--- src/rtl/alu_writeback.sv ---
// alu_writeback: single-entry ALU result writeback stage with 8x16 regfile, flag register and condition evaluator
// Optional feature: define ALU_WB_BYPASS_EN to forward the pending entry to rd_data and condition evaluation.
// Ports:
//   clk, rst_n                   clock, asynchronous active-low reset
//   in_valid/in_ready            result handshake; in_bus = {C,Z,V,S,data[15:0]}
//   in_dest, in_flag_we          destination register, flag-update enable
//   wb_en                        commit enable for the pending entry
//   rd_addr/rd_data              combinational read port
//   cond_valid/cond_ready        condition request handshake, cond_code selects the test
//   cond_done/cond_taken         one-cycle completion pulse and held result
//   flags                        architectural {C,Z,V,S}
module alu_writeback (
    input  logic        clk,
    input  logic        rst_n,
    input  logic        in_valid,
    output logic        in_ready,
    input  logic [19:0] in_bus,
    input  logic [2:0]  in_dest,
    input  logic        in_flag_we,
    input  logic        wb_en,
    input  logic [2:0]  rd_addr,
    output logic [15:0] rd_data,
    input  logic        cond_valid,
    input  logic [3:0]  cond_code,
    output logic        cond_ready,
    output logic        cond_done,
    output logic        cond_taken,
    output logic [3:0]  flags
);
    logic        pend_valid;
    logic [15:0] pend_data;
    logic [2:0]  pend_dest;
    logic [3:0]  pend_flags;
    logic        pend_flag_we;
    logic [15:0] regs [8];
    logic [3:0]  flag_reg;
    logic [3:0]  cond_flags;
    logic        commit;
    logic        accept;
    logic        cond_fire;

    // f is {C,Z,V,S}
    function automatic logic eval(input logic [3:0] code, input logic [3:0] f);
        logic sv;
        sv = f[0] ^ f[1];
        case (code)
            4'd0:    eval = 1'b1;
            4'd1:    eval = f[2];
            4'd2:    eval = !f[2];
            4'd3:    eval = f[0];
            4'd4:    eval = !f[0];
            4'd5:    eval = f[1];
            4'd6:    eval = !f[1];
            4'd7:    eval = f[3];
            4'd8:    eval = !f[3];
            4'd9:    eval = sv;
            4'd10:   eval = !sv;
            4'd11:   eval = f[2] | sv;
            4'd12:   eval = !f[2] & !sv;
            default: eval = 1'b0;
        endcase
    endfunction

    assign flags     = flag_reg;
    assign in_ready  = !pend_valid | wb_en;
    assign commit    = pend_valid & wb_en;
    assign accept    = in_valid & in_ready;
    assign cond_fire = cond_valid & cond_ready;

`ifdef ALU_WB_BYPASS_EN
    assign cond_ready = 1'b1;
    assign cond_flags = (pend_valid & pend_flag_we) ? pend_flags : flag_reg;
    assign rd_data    = (pend_valid && pend_dest == rd_addr) ? pend_data : regs[rd_addr];
`else
    // Without forwarding, a condition must wait until pending flags are architectural.
    assign cond_ready = !(pend_valid & pend_flag_we);
    assign cond_flags = flag_reg;
    assign rd_data    = regs[rd_addr];
`endif

    always_ff @(posedge clk or negedge rst_n) begin
        if (!rst_n) begin
            pend_valid   <= 1'b0;
            pend_data    <= '0;
            pend_dest    <= '0;
            pend_flags   <= '0;
            pend_flag_we <= 1'b0;
            flag_reg     <= '0;
            cond_done    <= 1'b0;
            cond_taken   <= 1'b0;
            for (int i = 0; i < 8; i++) regs[i] <= '0;
        end else begin
            if (commit) begin
                regs[pend_dest] <= pend_data;
                if (pend_flag_we) flag_reg <= pend_flags;
            end
            if (accept) begin
                pend_valid   <= 1'b1;
                pend_data    <= in_bus[15:0];
                pend_flags   <= in_bus[19:16];
                pend_dest    <= in_dest;
                pend_flag_we <= in_flag_we;
            end else if (commit) begin
                pend_valid <= 1'b0;
            end
            cond_done <= cond_fire;
            if (cond_fire) cond_taken <= eval(cond_code, cond_flags);
        end
    end
endmodule

--- config.mk ---
export PLATFORM = ihp-sg13g2
export DESIGN_NAME = alu_writeback
export DESIGN_NICKNAME = d
export VERILOG_FILES = /design/src/rtl/alu_writeback.sv
export SDC_FILE = /design/constraint.sdc
export NUM_CORES = 1
export LEC_CHECK = 0
export BUFFER_PORTS_ARGS = -buffer_cell sg13g2_buf_2
export CELL_PAD_IN_SITES_DETAIL_PLACEMENT = 1
export CELL_PAD_IN_SITES_GLOBAL_PLACEMENT = 1
export CORE_MARGIN = 25
export CORE_UTILIZATION = 40
export CTS_CLUSTER_SIZE = 4
export DETAILED_ROUTE_END_ITERATION = 8
export GPL_TIMING_DRIVEN = 1
export HOLD_SLACK_MARGIN = 0.03
export PLACE_DENSITY_LB_ADDON = 0.3
export SETUP_SLACK_MARGIN = 0.15
export SLEW_MARGIN = 20
export SYNTH_ARGS = -nofsm -noshare
export SYNTH_HDL_FRONTEND = slang
export SYNTH_SLANG_ARGS = --single-unit
export TNS_END_PERCENT = 20
--- constraint.sdc ---
create_clock -name clk -period 1.81 [get_ports clk]
set_input_delay 0.543 -clock clk [delete_from_list [all_inputs] [get_ports clk]]
set_output_delay 0.543 -clock clk [all_outputs]
set_load 0.01 [all_outputs]
After elaboration in Yosys (flattened, before gate mapping)
Cells that the tools add are included.
Storage, ports and cells
  bits in registers: 159
  input port bits: 36
  output and inout port bits: 24
  logic and storage cells: 61
Operators by class
  order comparisons: 3
  equal/unequal tests: 12
  muxes and demuxes: 9
  bitwise gates (word level): 10
  reductions and logical operators: 11
Operators by type and width (number)
  $bwmux 128: 1
  $bmux 16 s3: 1
  $demux 16 s3: 1
  $mux 16: 3
  $eq 4x4->1 const B: 5
  $eq 4x3->1 const B: 4
  $pmux 1 s13: 1
  $eq 4x2->1 const B: 2
  $ge 4x4->1 const B: 2
  $not 3->4: 2
  $logic_not 1->1: 7
  $and 1x1->1: 5
  $eq 4x1->1 const B: 1
  $logic_not 4->1: 1
  $lt 4x1->1 const B: 1
  $mux 1: 2
  $or 1x1->1: 2
  $reduce_and 2->1: 1
  $reduce_bool 2->1: 1
  $logic_and 1x1->1: 1
  $xor 1x1->1: 1

Longest topological paths before layout
Gate-level depths: netlist of the first run.
  depth after elaboration: 6
  mapped depth: 6
  mapped depth without buffers: 5

Worst setup path before layout of the first run
Ideal clock, no wire load.
  kind: input port to output port
  start: in rd_addr[2]
  end: out rd_data[0]
  arrival: 1.198 ns
  required time: 1.267 ns
  setup slack: 0.069 ns
  stages: 4
  buffers on the path: 2
  cell sequence: buf_2 buf_4 mux4_1 mux2_1
On the way
  cells in the longest elaborated chain, start to end: 4
RTL lines
  start: declaration: line 21  | input logic [2:0] rd_addr,
  $not 3->4 (implied by the code): line 78  | assign rd_data = regs[rd_addr];
  $bmux 16 s3: line 78
  $mux 16 (implied by the code) (2 in series): line 78
  end: declaration: line 22  | output logic [15:0] rd_data,
No other way between the ends. The select of a mux whose other input is x is not followed.

Worst setup path after layout of the first run
  start: in rd_addr[2]
  end: out rd_data[4]
Same word-level chain as after synthesis.

==> results.py, run 1 <==
metrics = {
    "detailed_routing": {
        "via_per_inst": 6.89,
        "wl_um": 23900,
        "drt_pass1_iterations": 4,
        "num_vias": 4152,
        "post-route-drc-count": 0,
        "wl_per_cell_um": 39.6,
        "drtIter0Drc": 209,
        "ant_nets": 0,
    },
    "setup_path": {
        "worst_r2r_path_depth": 4,
        "critical_path.top_delay_family": "multiplexers",
        "crit_arrival_ns": 1.16,
        "worst_setup_path_end_kind": "output port",
        "cp_max_fo": 7,
        "cpPeakStageDelay_ns": 0.23,
        "cp_num_buf_inv": 3,
        "slowest_stage": "mux4_1",
        "reg2reg_slack_ns": 0.52,
        "crit_type": "in2out",
        "crit_cells": 5,
        "start_kind": "input pin",
        "rr_startpoint": "pend_valid",
        "required_ns": 1.27,
        "r2r-end": "regs[14]",
        "crit_chain": "buf_16 > buf_4 > mux4_1 > mux2_1 > buf_2",
    },
    "sta": {
        "skew_ns": 0.00398,
        "slew_violations": 0,
        "drv_fanout": 1,
        "fin_crit_ns": 1.70,
        "setup_viol": 0,
        "worst_pin_slew_ns": 0.372,
        "rsz0062_at_grt": "true",
        "whs_ns": 0.300,
        "fin_crit_sh": 0.940,
        "slew_headroom": 0.852,
        "hold_viol": 0,
        "fmax_mhz": 588,
    },
    "floorplan": {
        "io_pins": 60,
        "taps": 0,
        "fp.dieW_um": 233,
        "start_util": 0.405,
        "fp.dieH_um": 233,
        "die-area_um2": 54300,
        "coreArea_um2": 33100,
        "rows": 48,
    },
    "power_and_ir_drop": {
        "vdd_drop_max_uv": 7160,
        "power_density_nw_per_um2": 842,
        "leakagePower_nw": 1190,
    },
    "yosys": {
        "synth_xor_area_frac": 0.00108,
        "avgSynthCellArea_um2": 29.4,
        "synth-compound-area-share": 0.00609,
        "synthDistinctLibCells": 24,
        "synthSimpleGateAreaFrac": 0.0209,
        "synth_cells": 456,
        "synthMuxAreaShare": 0.327,
        "syn_area_um2": 13400,
        "ys_warn_count": 1,
        "synth_comb_area_leader": "multiplexers",
        "synth-seq-cells": 159,
        "ys_seq_area_frac": 0.582,
        "synth_fp_nets": 492,
    },
    "cells_and_area": {
        "final_common_cell": "dfrbpq_1",
        "fill_cells": 1911,
        "layout.nets": 640,
        "design_area_um2": 15700,
        "most-common-layout-cells": "dfrbpq_1, mux2_1, buf_2, buf_1, buf_8",
        "n_antenna_cell": 0,
        "drive_above_1_share": 0.262,
        "syn2layout_area_growth_pct": 17.0,
    },
    "global_route": {
        "grt_pass1_vias": 4867,
        "grt_pass1_wl_um": 36400,
        "grt_max_degree": 17,
        "grt_use_total": 0.0598,
        "grt_overflow_total": 0,
        "antenna_found_initial": 0,
    },
    "cts": {
        "ctsHtreeMaxLevel": 5,
        "ctsHoldBuffers": 0,
        "numClockSinks": 159,
        "cts_tree": "built",
        "clock_latency_ns": 0.37,
        "root_buffer": "buf_8",
        "clockBufferDepth": 3,
        "cts_buffers": 49,
        "clk_pin_slew_ns": 0.03,
        "postCtsSetupBuffers": 0,
    },
    "worst_hold_path": {
        "hp-class": "reg2reg",
        "hold_start": "cond_taken",
        "worstHoldEndpoint": "cond_taken",
        "whs_path_depth": 2,
    },
    "status": {
        "violations": "max-fanout violations",
        "status": "finished, violations left",
    },
    "placement": {
        "gp_congestion": 0.506,
        "io_buffers": 59,
        "dpl-instance-area_um2": 14000,
        "hpwl_um": 17300,
    },
    "job": {
        "drv_cap": 0,
    },
}
[where the power goes]
part	switching (mW)	internal, mW
logic	0.673	1.41
registers	0.555	6.80
clock network	1.14	2.62
[timing repair]
| action | in CTS | in global routing |
|---|---|---|
| gates resized for setup | 15 | 0 |
| cloned | 0 | 0 |
| setup endpoints to repair | 16 | 16 |
[logic make-up after synthesis]
logic type	count (synthesis)
compound gates	8
xor+xnor	1
buf+inv	53
flops	159
mux	204
simple gates	31
[state kept, by name, summed over array words and instances, names as in the netlist]
signal and flops:
cond_done 1, cond_taken 1, flags 4, pend_data 16, pend_dest 3, pend_flag_we 1
pend_flags 4, pend_valid 1, regs 128
[layout make-up]
class,count,area [um^2],area share
clock buffers,49,1500,0.0960
clock inverters,1,5.44,0.000347
inverters,6,32.7,0.00208
multi-input cells,244,4750,0.303
flip-flops and latches,159,7790,0.497
repair buffers,144,1590,0.102
[metal layers]
metal	up-vias	wire length (um)	track usage
Metal3	18	10800	0.0972
Metal2	2017	12900	0.147
Metal4	0	210	0
Metal5	-	0	0
Metal1	2117	-	-
[worst min-delay path: stages (launching register included)]
cell,delay (ns)
dfrbpq_1,0.18
inv_1,0.03
a22oi_1,0.05
[worst max path at each step]
stage,startpoint,to,slack [ns]
floorplan,rd_addr[1],rd_data[10],0.18
finish,rd_addr[2],rd_data[4],0.11
global route,rd_addr[2],rd_data[10],0.06
global placement,rd_addr[2],rd_data[0],-0.06
CTS,rd_addr[2],rd_data[12],0.09
detailed placement,rd_addr[2],rd_data[1],-0.06
[metrics by stage]
stage          setup TNS (ns)  worst slack [ns]  utilization  total power [mW]  cells
6_report                    0             0.108        0.474              13.2    603
5_1_grt                     0            0.0606        0.474              13.7    603
4_1_cts                     0            0.0909        0.474              13.3    603
3_5_place_dp           -0.680           -0.0629        0.422              9.48    553
3_3_place_gp           -0.626           -0.0574        0.422              9.39    553
2_1_floorplan               0             0.183            -              8.77    456
[synth_stat cells]
master | n | area share
nor2b_1 | 1 | 0.00068
buf_1 | 21 | 0.011
nand2b_1 | 7 | 0.0047
buf_16 | 8 | 0.027
buf_4 | 5 | 0.0054
nor4_1 | 1 | 0.00081
buf_8 | 8 | 0.014
nand3b_1 | 1 | 0.00095
nor3_1 | 1 | 0.00068
a21o_1 | 1 | 0.00095
nor2_1 | 6 | 0.0033
o21ai_1 | 3 | 0.0020
nor3_2 | 2 | 0.0024
dfrbpq_1 | 159 | 0.58
nand3_1 | 6 | 0.0041
inv_1 | 6 | 0.0024
mux2_1 | 154 | 0.21
nand2_1 | 6 | 0.0033
mux4_1 | 32 | 0.091
mux2_2 | 18 | 0.027
a22oi_1 | 3 | 0.0024
buf_2 | 5 | 0.0034
a21oi_1 | 1 | 0.00068
xnor2_1 | 1 | 0.0011
Power figures use the tool's default switching activity.
==> run 2, diff against run 1 <==
--- a/config.mk
+++ b/config.mk
@@ -9,7 +9,7 @@
 export CELL_PAD_IN_SITES_DETAIL_PLACEMENT = 1
 export CELL_PAD_IN_SITES_GLOBAL_PLACEMENT = 1
 export CORE_MARGIN = 25
-export CORE_UTILIZATION = 40
+export CORE_UTILIZATION = 52
 export CTS_CLUSTER_SIZE = 4
 export DETAILED_ROUTE_END_ITERATION = 8
 export GPL_TIMING_DRIVEN = 1
==> run 2 against run 1 <==
The flow still finishes with violations (max-fanout violations). Clock skew barely moved. Hold slack gained 0.013 ns. Register-to-register slack about the same. Combinational power about the same. Critical endpoint is now rd_data[8].
==> results.py, run 2 (synthesis results as in run 1) <==
metrics = {
    "status": {
        "violations": "max-fanout violations",
        "status": "finished, violations left",
    },
    "cells_and_area": {
        "largest-register": "regs",
        "most-common-layout-cells": "dfrbpq_1, mux2_1, buf_1, buf_2, buf_8",
        "seq_area_um2": 7790,
        "largest_registers": "regs (128), pend_data (16)",
        "multi_input_area_um2": 4750,
        "layout.nets": 648,
        "drive_above_1_share": 0.250,
        "largest_register_ffs": 128,
        "n_antenna_cell": 0,
        "syn2layout_area_growth_pct": 17.1,
        "fin_cells": 611,
        "fill_cells": 1325,
        "final_common_cell": "dfrbpq_1",
    },
    "floorplan": {
        "fp.dieW_um": 210,
        "die-area_um2": 44300,
        "coreArea_um2": 25400,
        "taps": 0,
        "start_util": 0.528,
        "io_pins": 60,
        "rows": 42,
        "fp.dieH_um": 210,
    },
    "detailed_routing": {
        "num_vias": 4224,
        "via_per_inst": 6.91,
        "drtIter0Drc": 189,
        "drt_pass1_iterations": 4,
        "wl_um": 24300,
        "ant_nets": 0,
        "wl_per_cell_um": 39.7,
        "post-route-drc-count": 0,
    },
    "global_route": {
        "antenna_found_initial": 0,
        "grt_use_total": 0.0739,
        "grt_pass1_vias": 4815,
        "grt_overflow_total": 0,
        "grt_max_degree": 17,
        "grt_pass1_wl_um": 37000,
    },
    "placement": {
        "io_buffers": 59,
        "gp_congestion": 0.540,
        "pre_cts_ws_ns": -0.0216,
        "hpwl_um": 17500,
        "dp.cells": 558,
    },
    "power_and_ir_drop": {
        "p_int_mw": 10.8,
        "clkPwrFrac": 0.286,
        "switchingPower_mw": 2.44,
        "sw_frac_of_total": 0.184,
        "seqPwrFrac": 0.556,
        "p_comb_frac": 0.158,
        "p_total_mw": 13.3,
        "power_density_nw_per_um2": 846,
        "vdd_drop_max_uv": 18500,
        "leakagePower_nw": 695,
    },
    "worst_hold_path": {
        "whs_path_depth": 1,
        "hold_start": "pend_flags[1]",
        "worstHoldEndpoint": "flags[1]",
        "hp-class": "reg2reg",
    },
    "setup_path": {
        "r2r-end": "regs[81]",
        "crit_arrival_ns": 1.21,
        "crit_type": "in2out",
        "rr_startpoint": "pend_valid",
        "cp_max_fo": 8,
        "required_ns": 1.27,
        "reg2reg_slack_ns": 0.51,
        "worst_setup_path_end_kind": "output port",
        "start_kind": "input pin",
        "worst_r2r_path_depth": 4,
    },
    "cts": {
        "clk_pin_slew_ns": 0.03,
        "ctsHtreeMaxLevel": 5,
        "root_buffer": "buf_8",
        "cts_buffers": 49,
        "clockBufferDepth": 3,
        "clock_latency_ns": 0.37,
        "numClockSinks": 159,
        "cts_tree": "built",
    },
    "sta": {
        "drv_fanout": 1,
        "fmax_mhz": 571,
        "whs_ns": 0.313,
        "setup_viol": 0,
        "fin_crit_ns": 1.75,
        "slew_headroom": 0.875,
        "setup_slack_ns": 0.0594,
        "hold_viol": 0,
        "skew_ns": 0.00409,
        "worst_pin_slew_ns": 0.313,
        "slew_violations": 0,
        "rsz0062_at_grt": "true",
        "fin_crit_sh": 0.967,
    },
    "job": {
        "drv_cap": 0,
    },
}
==> run 2: critical path, cell delays in order <==
cell    delay, ns
buf_2        0.08
buf_8        0.09
buf_8        0.09
mux4_1       0.17
mux2_1       0.13
buf_2        0.09
==> run 2: timing repair <==
action                                  in CTS  in global routing
resized for setup                            5                  0
hold buffers                                 0                  0
setup buffers                                0                  3
endpoints found under the setup margin      16                 16
gates cloned                                 0                  0
==> run 2: power by group through the flow <==
stage          logic (mW)  registers (mW)  clock network (mW)
4_1_cts              2.13            7.38                3.83
3_5_place_dp         2.10            7.41                   0
3_3_place_gp         2.03            7.34                   0
5_1_grt              2.28            7.49                3.98
6_report             2.10            7.37                3.79
2_1_floorplan        1.60            7.17                   0
==> run 2: metal layers <==
metal   track usage  up-vias  routed length, um
Metal1            -     2143                  -
Metal2        0.185     2057              13300
Metal3        0.118       24              10800
Metal4            0        0                120
Metal5            0        -                  0
==> run 2: layout make-up <==
type,instances,area share
Clock buffer,49,0.0959
Timing Repair Buffer,152,0.102
Sequential cell,159,0.497
Clock inverter,1,0.000347
Multi-Input combinational cell,244,0.303
Inverter,6,0.00208
==> run 2: per-stage QoR <==
step	TNS, ns	area (um^2)	utilization
floorplan	0	13500	-
global placement	-0.0263	14100	0.556
global route	0	15700	0.618
detailed placement	-0.0830	14100	0.556
CTS	0	15700	0.617
finish	0	15700	0.618
==> run 2: worst max path at each step <==
stage / from / endpoint / cells after the start
final: rd_addr[0] / rd_data[8] / 6
after CTS: rd_addr[2] / rd_data[4] / 6
after floorplan: rd_addr[1] / rd_data[10] / 3
after global placement: rd_addr[2] / rd_data[10] / 6
after detailed placement: rd_addr[2] / rd_data[4] / 6
after global routing: rd_addr[2] / rd_data[4] / 6
